## config.mk

```make
export PLATFORM = asap7
export DESIGN_NAME = e_stream
export DESIGN_NICKNAME = d
export VERILOG_FILES = /design/src/rtl/e_pkg.sv /design/src/rtl/e_lane.sv /design/src/rtl/e_stream.sv
export SDC_FILE = /design/constraint.sdc
export NUM_CORES = 1
export LEC_CHECK = 0
export ABC_AREA = 1
export BUFFER_PORTS_ARGS = -buffer_cell BUFx2_ASAP7_75t_R
export CORE_ASPECT_RATIO = 1.4
export CORE_UTILIZATION = 35
export CORNER = BC
export CTS_BUF_LIST = BUFx4_ASAP7_75t_R BUFx8_ASAP7_75t_R
export CTS_CLUSTER_DIAMETER = 15
export CTS_CLUSTER_SIZE = 20
export DETAILED_ROUTE_END_ITERATION = 16
export GPL_ROUTABILITY_DRIVEN = 1
export GPL_TIMING_DRIVEN = 0
export SYNTH_ARGS = -nofsm -noshare
export SYNTH_HDL_FRONTEND = slang
export SYNTH_SLANG_ARGS = --single-unit
```

## constraint.sdc

```tcl
# times in ps, capacitances in fF
create_clock -name clk -period 550 [get_ports clk]
set_input_delay 0 -clock clk [delete_from_list [all_inputs] [get_ports clk]]
set_output_delay 0 -clock clk [all_outputs]
set_load 0.5 [all_outputs]
```

## src/rtl/e_pkg.sv

```systemverilog
// ---------------------------------------------------------------------------
// e_pkg
//   Shared types and helpers for the e_stream unary-code admission engine.
//   - mode_t  : per-beat admission mode (TRUE / CMPL / EITHER / NONE)
//   - len_w() : width of a decoded length field for a W-bit lane
//   - sat_add : saturating add used by the statistics counters
// ---------------------------------------------------------------------------
package e_pkg;

    typedef enum logic [1:0] {
        MODE_TRUE   = 2'b00,
        MODE_CMPL   = 2'b01,
        MODE_EITHER = 2'b10,
        MODE_NONE   = 2'b11
    } mode_t;

    // Admitted lengths run 1..W-1, so $clog2(W) bits always suffice.
    function automatic int len_w(input int w);
        return $clog2(w);
    endfunction

    // a + b clamped to max_val. The sum is formed one bit wider so that a
    // carry out of 32 bits is still seen as an overflow.
    function automatic logic [31:0] sat_add(input logic [31:0] a,
                                            input logic [31:0] b,
                                            input logic [31:0] max_val);
        logic [32:0] sum;
        sum = {1'b0, a} + {1'b0, b};
        if (sum > {1'b0, max_val}) begin
            return max_val;
        end
        return sum[31:0];
    endfunction

endpackage

```

## src/rtl/e_lane.sv

```systemverilog
// ---------------------------------------------------------------------------
// e_lane
//   Purely combinational classifier for one W-bit lane.
//   Ports:
//     i_x        in  W      : lane vector
//     i_mode     in  mode_t : admission mode for the beat
//     o_is_unary out 1      : lane admitted
//     o_cmp      out 1      : admitted form is the complement form
//     o_len      out LEN_W  : decoded length (0 when rejected)
// ---------------------------------------------------------------------------
module e_lane
    import e_pkg::*;
#(
    parameter int W                     = 16,
    parameter bit P_ADMIT_COMPLIMENT_EN = 1'b1,
    localparam int LEN_W                = len_w(W)
) (
    input  logic [W-1:0]     i_x,
    input  mode_t            i_mode,
    output logic             o_is_unary,
    output logic             o_cmp,
    output logic [LEN_W-1:0] o_len
);

    logic [W-1:0] w_inv;
    logic         w_true_shape;
    logic         w_cmpl_shape;
    logic         w_allow_true;
    logic         w_allow_cmpl;
    logic         w_take_true;
    logic         w_take_cmpl;
    logic [W-1:0] w_cnt_src;
    logic [LEN_W-1:0] w_ones;

    assign w_inv = ~i_x;

    // A run of low ones satisfies x & (x+1) == 0. All-zero and all-one also
    // satisfy it, so both are excluded explicitly; that also keeps k in 1..W-1.
    assign w_true_shape = ((i_x & (i_x + W'(1))) == '0) && (i_x != '0) && (i_x != '1);
    assign w_cmpl_shape = ((w_inv & (w_inv + W'(1))) == '0) && (w_inv != '0) && (w_inv != '1);

    assign w_allow_true = (i_mode == MODE_TRUE) || (i_mode == MODE_EITHER);
    assign w_allow_cmpl = P_ADMIT_COMPLIMENT_EN &&
                          ((i_mode == MODE_CMPL) || (i_mode == MODE_EITHER));

    // The two shapes are mutually exclusive, so no priority is really needed.
    assign w_take_true = w_true_shape && w_allow_true;
    assign w_take_cmpl = w_cmpl_shape && w_allow_cmpl && !w_take_true;

    // Length is the ones count of the true form or the zeros count of the
    // complement form; counting ones of ~x covers the latter.
    assign w_cnt_src = w_take_cmpl ? w_inv : i_x;

    always_comb begin
        w_ones = '0;
        for (int i = 0; i < W; i++) begin
            w_ones = w_ones + LEN_W'(w_cnt_src[i]);
        end
    end

    assign o_is_unary = w_take_true || w_take_cmpl;
    assign o_cmp      = w_take_cmpl;
    assign o_len      = o_is_unary ? w_ones : '0;

endmodule

```

## src/rtl/e_stream.sv

```systemverilog
// ---------------------------------------------------------------------------
// e_stream
//   Two-stage pipelined, N-lane unary/thermometer admission and decode engine
//   with valid/ready handshakes and saturating accept/reject statistics.
//   Ports:
//     clk, rst        : clock, synchronous active-high reset
//     i_in_vld/o_in_rdy, i_in_x[N*W], i_in_mode[2] : input beat stream
//     o_out_vld/i_out_rdy, o_out_is_unary[N], o_out_cmp[N],
//     o_out_len[N*LEN_W], o_out_all               : result stream
//     i_stat_clr      : synchronous statistics clear (wins over a handshake)
//     o_stat_acc/o_stat_rej [CNT_W] : admitted / rejected lane counts
//   Note for integrators: o_in_rdy depends combinationally on i_out_rdy.
//   CNT_W must be 1..32, W >= 2, N >= 1.
// ---------------------------------------------------------------------------
module e_stream
    import e_pkg::*;
#(
    parameter int W                     = 16,
    parameter int N                     = 4,
    parameter bit P_ADMIT_COMPLIMENT_EN = 1'b1,
    parameter int CNT_W                 = 16,
    localparam int LEN_W                = len_w(W)
) (
    input  logic               clk,
    input  logic               rst,
    input  logic               i_in_vld,
    output logic               o_in_rdy,
    input  logic [N*W-1:0]     i_in_x,
    input  logic [1:0]         i_in_mode,
    output logic               o_out_vld,
    input  logic               i_out_rdy,
    output logic [N-1:0]       o_out_is_unary,
    output logic [N-1:0]       o_out_cmp,
    output logic [N*LEN_W-1:0] o_out_len,
    output logic               o_out_all,
    input  logic               i_stat_clr,
    output logic [CNT_W-1:0]   o_stat_acc,
    output logic [CNT_W-1:0]   o_stat_rej
);

    localparam logic [31:0] C_CNT_MAX = 32'((64'd1 << CNT_W) - 64'd1);

    // Stage A: raw beat
    logic               r_a_vld;
    logic [N*W-1:0]     r_a_x;
    mode_t              r_a_mode;

    // Stage B: classified results
    logic               r_b_vld;
    logic [N-1:0]       r_b_is_unary;
    logic [N-1:0]       r_b_cmp;
    logic [N*LEN_W-1:0] r_b_len;

    logic [CNT_W-1:0]   r_acc;
    logic [CNT_W-1:0]   r_rej;

    logic               w_b_en;
    logic               w_a_en;
    logic               w_hs;
    logic [N-1:0]       w_is_unary;
    logic [N-1:0]       w_cmp;
    logic [N*LEN_W-1:0] w_len;
    logic [31:0]        w_pop;
    logic [31:0]        w_acc_next;
    logic [31:0]        w_rej_next;

    // Each stage advances when its downstream slot is empty or draining.
    assign w_b_en   = !r_b_vld || i_out_rdy;
    assign w_a_en   = !r_a_vld || w_b_en;
    assign w_hs     = r_b_vld && i_out_rdy;
    assign o_in_rdy = w_a_en && !rst;

    generate
        for (genvar gi = 0; gi < N; gi++) begin : g_lane
            e_lane #(
                .W                     (W),
                .P_ADMIT_COMPLIMENT_EN (P_ADMIT_COMPLIMENT_EN)
            ) u_lane (
                .i_x        (r_a_x[gi*W +: W]),
                .i_mode     (r_a_mode),
                .o_is_unary (w_is_unary[gi]),
                .o_cmp      (w_cmp[gi]),
                .o_len      (w_len[gi*LEN_W +: LEN_W])
            );
        end
    endgenerate

    always_ff @(posedge clk) begin
        if (rst) begin
            r_a_vld  <= 1'b0;
            r_a_x    <= '0;
            r_a_mode <= MODE_TRUE;
        end else if (w_a_en) begin
            r_a_vld  <= i_in_vld;
            r_a_x    <= i_in_x;
            r_a_mode <= mode_t'(i_in_mode);
        end
    end

    // Bubbles load zeros so the result bus reads 0 whenever o_out_vld is low.
    always_ff @(posedge clk) begin
        if (rst) begin
            r_b_vld      <= 1'b0;
            r_b_is_unary <= '0;
            r_b_cmp      <= '0;
            r_b_len      <= '0;
        end else if (w_b_en) begin
            r_b_vld      <= r_a_vld;
            r_b_is_unary <= r_a_vld ? w_is_unary : '0;
            r_b_cmp      <= r_a_vld ? w_cmp      : '0;
            r_b_len      <= r_a_vld ? w_len      : '0;
        end
    end

    always_comb begin
        w_pop = '0;
        for (int i = 0; i < N; i++) begin
            w_pop = w_pop + 32'(r_b_is_unary[i]);
        end
    end

    assign w_acc_next = sat_add(32'(r_acc), w_pop, C_CNT_MAX);
    assign w_rej_next = sat_add(32'(r_rej), 32'(N) - w_pop, C_CNT_MAX);

    always_ff @(posedge clk) begin
        if (rst || i_stat_clr) begin
            r_acc <= '0;
            r_rej <= '0;
        end else if (w_hs) begin
            r_acc <= CNT_W'(w_acc_next);
            r_rej <= CNT_W'(w_rej_next);
        end
    end

    assign o_out_vld      = r_b_vld;
    assign o_out_is_unary = r_b_is_unary;
    assign o_out_cmp      = r_b_cmp;
    assign o_out_len      = r_b_len;
    assign o_out_all      = &r_b_is_unary;
    assign o_stat_acc     = r_acc;
    assign o_stat_rej     = r_rej;

endmodule

```

==> results.yml, run 1 <==
outcome:
  status: "finished, final reports clean"
global_routing:
  grt-ovfl-total: 0
  grt_util_all_layers: 0.0832
  grt_pass1_wl_mm: 5.73
  grt_max_degree: 17
  grt_pass1_vias: 12000
critical_path:
  worstReg2RegStart: "r_a_x[3]"
  slowest_delay_ps: 53
  cpMaxStageDelayCell: "DFFHQNx2"
  end_kind: "register"
  required_ps: 588
  r2r-end: "o_out_len[3]"
  crit_path_max_fanout: 5
  crit_path_cell_trace: "NAND2x2 > NOR2x2 > NAND2x2 > NOR2x2 > AOI21x1 > NOR3x1 > NAND2x2 > XOR2x2 > FAx1 > INVx1 > FAx1 > INVx1 > FAx1 > FAx1 > INVx1 > BUFx3 > NAND2x2 > OAI21x1 > AOI21x1 > AOI21x1 > INVx1 > NAND2x1 > NAND2x1 > AOI21x1"
  cp-start-kind: "register"
  crit_type: "reg2reg"
  reg2regPathDepth: 24
  cp.arrival_ps: 577
  crit_path_start: "r_a_x[3]"
  rrSetupSlack_ps: 11
placement:
  gp_congestion: 0.548
  portBuffers: 129
  dp_slack_ps: -88.4
  dpl.hpwl_mm: 2.87
hold_path:
  min_from: "i_in_x[33]"
  hold_depth: 5
  min_to: "r_a_x[33]"
  hold_path.class: "in2reg"
floorplan:
  start_util: 0.353
  die_w_um: 19.9
  die_height_um: 27.0
  core_area_um2: 443
  io_pins: 130
  fp-row-count: 92
  dieArea_um2: 537
drt:
  drt-m2-wl_mm: 1.34
  wire_per_inst_um: 1.83
  ant_nets: 0
  firstDrtPassIters: 4
  vias: 12300
  drtIter0Drc: 158
  dr_wl_m3_mm: 1.97
  wl_m4_um: 216
  routed_wl_mm: 3.61
  highest_layer: "M5"
  viasPerCell: 6.23
  drc: 0
job:
  maxCapViolations: 0
timing:
  rsz0062_at_grt: "true"
  fmax_ghz: 1.85
  drv_slew: 0
  slew_headroom: 0.804
  post-route-period-util: 0.980
  worstMarginPinSlew_ps: 62.9
  min_period_ps: 539
  fin_ws_ps: 10.8
  setup_violations: 0
  skew_ps: 3.89
  hold_viol: 0
finish:
  area_growth_syn_to_layout_pct: 28.3
  drive_gt1_frac: 0.506
  final_util: 0.453
  n_antenna_cell: 0
  fin_nets: 1881
clocking:
  clockBufferDepth: 2
  cts_tree: "built"
  cts_max_level: 4
  cts.sinks: 124
  cts_root_buffer: "BUFx8"
  cts_inserted_buffers: 17
  clock_latency_ps: 50
  clk_pin_slew_ps: 14
power_and_ir_drop:
  p_per_area_nw_per_um2: 6130
  power.leakage_nw: 135
  ir_worst_vdd_v: 0.00216
synth:
  netlist_instances: 1335
  ys_warn_count: 1
  syn_area_um2: 156
  synthesis.nets: 1435
  ys_types: 38
  synth_seq_cells: 124
  synth.avg_cell_area_um2: 0.117
  seq_area_frac_synth: 0.231
## layer usage
metal | up-vias | GRT usage
M6 | 0 | 0
M2 | 6712 | 0.171
M1 | 5132 | -
M7 | - | 0
M4 | 62 | 0.0189
M5 | 0 | 0.0220
M3 | 409 | 0.188
## sequential cells by signal, indices dropped and copies added (netlist names)
signal,count
r_a_mode,2
r_a_vld,1
o_out_len,16
o_out_is_unary,4
r_a_x,64
o_stat_acc,16
o_out_cmp,4
o_stat_rej,16
o_out_vld,1
## timing repair
action / CTS / global route
hold endpoints to repair: 104 / 0
setup buffers: 45 / 55
gates resized for setup: 13 / 14
endpoints found under the setup margin: 14 / 13
hold buffers: 200 / 0
pin swaps: 38 / 66
## layout by cell type, fill, tap and decap left out, drive strengths merged
cell     netlist  layout
BUF           64     510
INV          207     218
OA21         158     158
NAND2        143     143
NOR2         136     136
DFFHQN       124     124
AOI21         83      83
XOR2          72      72
OAI21         60      60
AND2          55      55
AO21          43      43
AND3          34      34
NAND3         34      34
FA            29      29
NOR3          17      17
OA211         13      13
OR4           10      10
XNOR2         10      10
OR5            9       9
OR2            7       7
AND5           5       5
AO221          4       4
AND4           4       4
OAI22          3       3
MAJ            3       3
AOI22          2       2
AOI211         2       2
OR3            2       2
CKINVDC        0       2
AOI221         1       1
AO22           1       1
## metrics by stage
step	TNS [ps]	instances	area [µm²]	hold slack [ps]	power [mW]
6_report	0	1978	201	4.27	1.23
2_1_floorplan	-166	1335	157	5.13	0.767
5_1_grt	-30.6	1978	201	0.320	1.27
3_3_place_gp	-515	1648	171	17.6	0.808
3_5_place_dp	-573	1648	171	17.9	0.812
4_1_cts	-1.47	1925	195	0.0463	1.21
## cells in the mapped netlist
master	n	area (µm²)
XOR2x2	71	11.4
INVx2	6	0.350
AND2x2	55	4.81
FAx1	29	5.92
BUFx3	4	0.350
OAI21x1	60	7.00
BUFx2	51	3.72
NAND2x2	11	1.60
MAJx2	3	0.394
OA211x2	13	1.52
OAI22x1	3	0.437
XOR2x1	1	0.175
AO221x1	4	0.583
AND4x1	4	0.408
OR3x1	2	0.175
AO22x1	1	0.131
NAND3x2	4	1.17
OR2x2	7	0.612
NAND3x1	30	4.81
NOR2x2	13	1.90
AND3x1	34	2.97
BUFx6f	9	1.31
NOR3x1	17	2.73
AND5x1	5	0.583
AO21x1	41	3.59
INVx1	201	8.79
AOI211x1	2	0.350
AOI22x1	2	0.292
OR4x1	10	1.02
AO21x2	2	0.204
NOR2x1	123	10.8
AOI221x1	1	0.204
XNOR2x2	10	1.60
OA21x2	158	16.1
NAND2x1	132	11.5
AOI21x1	83	9.68
DFFHQNx1	124	36.2
OR5x1	9	1.05
## area by class of cell
| class | count | area (µm²) |
|---|---|---|
| inverters | 207 | 9.20 |
| well taps | 184 | 5.37 |
| fillers | 2266 | 242 |
| flip-flops and latches | 124 | 36.3 |
| clock buffers | 19 | 3.25 |
| clock inverters | 13 | 1.52 |
| multi-input cells | 940 | 107 |
| plain buffers | 62 | 5.25 |
| repair buffers | 429 | 32.8 |
## worst max path at each step
| stage | end | slack (ps) | depth (start not counted) |
|---|---|---|---|
| 2_1_floorplan | o_out_len[13] | -44 | 21 |
| 3_3_place_gp | o_out_len[13] | -84 | 20 |
| 3_5_place_dp | o_out_len[14] | -88 | 22 |
| 4_1_cts | o_out_len[14] | -1 | 24 |
| 5_1_grt | o_out_len[3] | -13 | 24 |
| 6_report | o_out_len[3] | 11 | 24 |
## cells by family (layout without fill, tap and decap cells)
family                     count (synthesis)  count (layout)  share of synthesized area
and+or+nand+nor                          456             456                      0.295
xor gates and xnor gates                  82              82                     0.0842
DFF                                      124             124                      0.231
adders and majority gates                 32              32                     0.0404
AOI/OAI and AO/OA                        370             370                      0.256
buffers and inverters                    271             730                     0.0928
## where the power goes
group / switching, mW / total (mW) / internal, mW
sequential: 0.0125 / 0.362 / 0.350
clock: 0.156 / 0.321 / 0.165
combinational: 0.281 / 0.546 / 0.265
## critical path, delay by kind of cell, from the launching register on
kind                       cells  cell delay (ps)
buffers and inverters          5               71
AOI/OAI and AO/OA              5               63
xor gates and xnor gates       1               29
DFF                            1               53
and+or+nand+nor                9              129
adders and majority gates      4              175
No activity file was read; power rests on OpenSTA's default activity.
==> run 2: changes to the inputs <==
Settings changed: CORE_UTILIZATION 35 to 40.
==> results.yml, run 2 (synthesis results as in run 1) <==
outcome:
  status: "finished, final reports clean"
drt:
  drc: 0
  drtIter0Drc: 149
  routed_wl_mm: 3.61
  ant_nets: 0
  vias: 12300
  viasPerCell: 6.28
  firstDrtPassIters: 4
  wire_per_inst_um: 1.84
critical_path:
  cp.arrival_ps: 576
  rrSetupSlack_ps: 13
  slowest_delay_ps: 52
  crit_path_cell_trace: "NAND2x2 > NOR2x2 > NAND3x2 > NOR2x2 > AOI21x1 > NOR2x2 > NAND2x2 > NOR2x2 > BUFx6f > XOR2x2 > FAx1 > INVx1 > FAx1 > FAx1 > INVx1 > XOR2x2 > FAx1 > XOR2x2 > NAND2x2 > NAND2x2 > NAND2x1 > AOI21x1 > NAND2x1 > AOI21x1"
  end_kind: "register"
  cp_top_family: "simple AND/OR/NAND/NOR gates"
  cpMaxStageDelayCell: "DFFHQNx2"
  path_buf_inv: 3
  required_ps: 589
  crit_path_max_fanout: 5
  reg2regPathDepth: 24
  crit_type: "reg2reg"
  cp-start-kind: "register"
  cp.depth: 24
  worstReg2RegStart: "r_a_x[35]"
  r2r-end: "o_out_len[11]"
finish:
  drive_gt1_frac: 0.503
  final_common_cell: "BUFx2"
  top_register: "r_a_x"
  area_growth_syn_to_layout_pct: 27.5
  largest_reg_flops: 64
  n_antenna_cell: 0
  final_cell_area_um2: 199
  fin_nets: 1879
  layout_common_cells: "BUFx2 (379), INVx1 (197), OA21x2 (158), NAND2x1 (125), NOR2x1 (121)"
hold_path:
  hold_depth: 5
  min_from: "i_in_x[31]"
  hold_path.class: "in2reg"
  min_to: "r_a_x[31]"
clocking:
  cts_root_buffer: "BUFx8"
  cts_max_level: 4
  cts_tree: "built"
  clk_pin_slew_ps: 12
  clock_latency_ps: 49
  cts_inserted_buffers: 17
  clockBufferDepth: 2
  cts.sinks: 124
global_routing:
  grt_util_all_layers: 0.0948
  grt_pass1_vias: 11900
  grt_max_degree: 17
  grt_pass1_wl_mm: 5.75
  grt-ovfl-total: 0
power_and_ir_drop:
  power.leakage_nw: 134
  ir_worst_vdd_v: 0.00325
  p_per_area_nw_per_um2: 6170
  fin_total_pwr_mw: 1.23
timing:
  drv_slew: 0
  min_period_ps: 537
  skew_ps: 3.89
  fin_ws_ps: 12.7
  hold_viol: 0
  worstMarginPinSlew_ps: 60.4
  rsz0062_at_grt: "true"
  setup-tns-final_ps: 0
  whs_ps: 3.35
  post-route-period-util: 0.977
  slew_headroom: 0.811
  fmax_ghz: 1.86
  setup_violations: 0
floorplan:
  start_util: 0.404
  die_height_um: 25.4
  dieArea_um2: 475
  fp-row-count: 86
  core_area_um2: 387
  die_w_um: 18.7
  io_pins: 130
placement:
  dp_slack_ps: -89.5
  gp_congestion: 0.556
  portBuffers: 129
  dpl.hpwl_mm: 2.83
  place_area_um2: 171
job:
  maxCapViolations: 0
## run 2: area by class of cell
class / count / area, µm²
inverters: 207 / 9.20
clock buffers: 24 / 3.91
multi-input cells: 940 / 107
clock inverters: 7 / 0.481
repair buffers: 426 / 32.6
fillers: 2144 / 188
plain buffers: 63 / 5.32
well taps: 172 / 5.02
flip-flops and latches: 124 / 36.3
## run 2: metal layers
layer  global-route usage  wire [µm]
M4                 0.0206        230
M3                  0.221       2030
M6                      0          0
M7                      0          0
M5                 0.0185         60
M2                  0.193       1290
## run 2: worst max path at each step
stage / endpoint / from
finish: o_out_len[11] / r_a_x[35]
global placement: o_out_len[14] / r_a_x[49]
detailed placement: o_out_len[14] / r_a_x[51]
floorplan: o_out_len[13] / r_a_x[49]
CTS: o_out_len[14] / r_a_x[49]
global route: o_out_len[14] / r_a_x[50]
## run 2: what timing repair did
item,in CTS,in global routing
endpoints found under the setup margin,14,11
hold endpoints to repair,104,0
resized for setup,13,8
hold buffers,200,0
cloned,0,1
setup buffers,45,52
pin swaps,35,68
## run 2: power by group
group          internal, mW  total (mW)  switching (mW)  leakage (nW)
Sequential            0.350       0.363          0.0124          20.6
Combinational         0.265       0.544           0.279           110
Clock                 0.186       0.323           0.138          3.66
## run 2: metrics by stage
| step | std cells | utilization |
|---|---|---|
| detailed placement | 1636 | 0.442 |
| global route | 1963 | 0.515 |
| global placement | 1636 | 0.442 |
| CTS | 1912 | 0.502 |
| floorplan | 1335 | - |
| finish | 1963 | 0.515 |
## run 2: tightest hold or removal path: cells and delay by family
family | cells | cell delay (ps)
buffers and inverters | 3 | 34
AOI/OAI and AO/OA | 2 | 28
==> run 3: changes to the inputs <==
Settings changed: SYNTH_HIERARCHICAL set to 1, SYNTH_MINIMUM_KEEP_SIZE set to 0.
==> results.yml, run 3 <==
timing:
  setup-tns-final_ps: 0
  min_period_ps: 530
  worstMarginPinSlew_ps: 108
  rsz0062_at_grt: "true"
  fmax_ghz: 1.89
  post-route-period-util: 0.963
  drv_slew: 0
  hold_viol: 0
  skew_ps: 4.24
  setup_violations: 0
  slew_headroom: 0.662
  whs_ps: 3.41
power_and_ir_drop:
  clkPwrFrac: 0.288
  power.switching_mw: 0.368
  ir_worst_vdd_v: 0.00239
  p_per_area_nw_per_um2: 5850
  power_frac_seq: 0.324
  p_sw_frac: 0.338
  p_int_mw: 0.723
  power.leakage_nw: 124
  p_comb_frac: 0.388
drt:
  routed_wl_mm: 3.24
  drtIter0Drc: 166
  vias: 11500
  drc: 0
  ant_nets: 0
  wire_per_inst_um: 1.75
  firstDrtPassIters: 4
  viasPerCell: 6.20
critical_path:
  crit_type: "reg2reg"
  end_kind: "register"
  cp-start-kind: "register"
  crit_path_max_fanout: 10
  required_ps: 590
  cpMaxStageDelayCell: "FAx1"
  cp.arrival_ps: 570
  cp_top_family: "simple AND/OR/NAND/NOR gates"
  slowest_delay_ps: 49
  path_buf_inv: 6
placement:
  portBuffers: 129
  dpl.hpwl_mm: 2.57
  placed_cells: 1596
  gp_congestion: 0.561
floorplan:
  fp-row-count: 84
  io_pins: 130
  die_w_um: 18.4
  core_area_um2: 370
  dieArea_um2: 458
  start_util: 0.406
  die_height_um: 24.9
clocking:
  cts_inserted_buffers: 17
  clockBufferDepth: 2
  cts_max_level: 4
  clock_latency_ps: 50
  cts_tree: "built"
  cts.sinks: 124
  clk_pin_slew_ps: 13
  cts_root_buffer: "BUFx8"
finish:
  fin_nets: 1778
  final_common_cell: "BUFx2"
  layout_common_cells: "BUFx2 (373), INVx1 (211), OA21x2 (167), NAND2x1 (126), DFFHQNx1 (124)"
  finalNonFillerCells: 1859
  n_antenna_cell: 0
  multi_input_comb_area_um2: 98.0
  top_register: "r_a_x"
  largest_reg_flops: 64
  fillers: 1987
  area_growth_syn_to_layout_pct: 24.2
  regArea_um2: 36.2
  drive_gt1_frac: 0.522
synth:
  ys_warn_count: 36
  synth.most_common_cell: "INVx1"
  syn_area_um2: 150
  synth_seq_cells: 124
  synth_top_area_cell: "DFFHQNx1"
  synthesis.nets: 1398
  netlist_instances: 1299
  ys_types: 37
  async_flop_share: 0
  synth.avg_cell_area_um2: 0.116
  ys_top_cells_by_area: "DFFHQNx1 (24%), OA21x2 (11%), NAND2x1 (7.3%)"
  synth-main-ff-cell: "DFFHQNx1"
  seq_area_frac_synth: 0.241
  synthTopCellsByCount: "INVx1 (235), OA21x2 (167), NAND2x1 (126)"
  synth_top_area_frac: 0.241
global_routing:
  grt-ovfl-total: 0
  grt_pass1_wl_mm: 5.22
  grt_pass1_vias: 11000
  grt_util_all_layers: 0.0879
  grt_max_degree: 17
job:
  maxCapViolations: 0
hold_path:
  hold_path.class: "in2reg"
outcome:
  status: "finished, final reports clean"
[run 3: layout make-up]
class                   instances  area share
well taps                     168      0.0263
clock inverters                11     0.00453
multi-input cells             864       0.525
flip-flops and latches        124       0.194
plain buffers                  57      0.0255
clock buffers                  20      0.0184
repair buffers                361       0.143
inverters                     254      0.0633
[run 3: final timing paths]
check / endpoint / slack (ps) / startpoint / depth (start not counted)
setup / recovery: o_out_len[2] / 20 / r_a_x[5] / 25
hold reg to reg: o_stat_rej[15] / 41 / o_stat_rej[15] / 1
hold / removal: r_a_x[16] / 3 / i_in_x[16] / 5
setup reg to reg: o_out_len[2] / 20 / r_a_x[5] / 25
[run 3: timing repair]
| item | in CTS | in global routing |
|---|---|---|
| endpoints found under the hold margin | 78 | 0 |
| endpoints found under the setup margin | 0 | 8 |
| setup buffers | 0 | 28 |
| resized for setup | 0 | 25 |
| hold buffers | 204 | 0 |
[run 3: through the flow]
step	area, µm²	total power [mW]	setup slack, ps	utilization
2_1_floorplan	150	0.702	39.0	-
3_3_place_gp	165	0.738	1.86	0.445
3_5_place_dp	165	0.740	0.253	0.445
4_1_cts	184	1.08	2.28	0.497
5_1_grt	187	1.13	-1.64	0.505
6_report	187	1.09	20.5	0.505
[run 3: cell families after synthesis]
| logic type | count (synthesis) | share of synthesized area |
|---|---|---|
| AO/OA/AOI/OAI | 370 | 0.270 |
| buffers and inverters | 311 | 0.108 |
| flip-flops | 124 | 0.241 |
| XOR/XNOR | 67 | 0.0717 |
| AND/OR/NAND/NOR | 399 | 0.272 |
| adder cells (fa/ha/maj) | 28 | 0.0380 |
[run 3: power by group through the flow]
stage / logic [mW] / clock network [mW] / registers (mW)
2_1_floorplan: 0.340 / 0 / 0.362
3_3_place_gp: 0.376 / 0 / 0.363
3_5_place_dp: 0.377 / 0 / 0.363
4_1_cts: 0.410 / 0.319 / 0.353
5_1_grt: 0.444 / 0.331 / 0.354
6_report: 0.423 / 0.315 / 0.354
[run 3: routing by layer]
metal	track usage	routed length (µm)
M7	0	0
M6	0	0
M5	0.0209	65
M4	0.0203	199
M3	0.196	1740
M2	0.186	1240
[run 3: worst reg2reg max path, stage by stage, from the launching register on]
cell	delay (ps)
DFFHQNx1	38
INVx2	16
NOR2x1	20
NAND2x1	19
NOR2x2	14
AOI21x1	12
NOR2x1	16
NAND3x2	20
NOR2x2	16
BUFx4f	24
XNOR2x2	24
FAx1	23
INVx1	14
XOR2x2	29
FAx1	49
FAx1	47
BUFx3	19
XOR2x2	20
NAND2x1	12
OA21x2	19
INVx1	7
NAND2x1	14
INVx2	9
NOR2x2	7
AO32x1	18
AND2x2	14
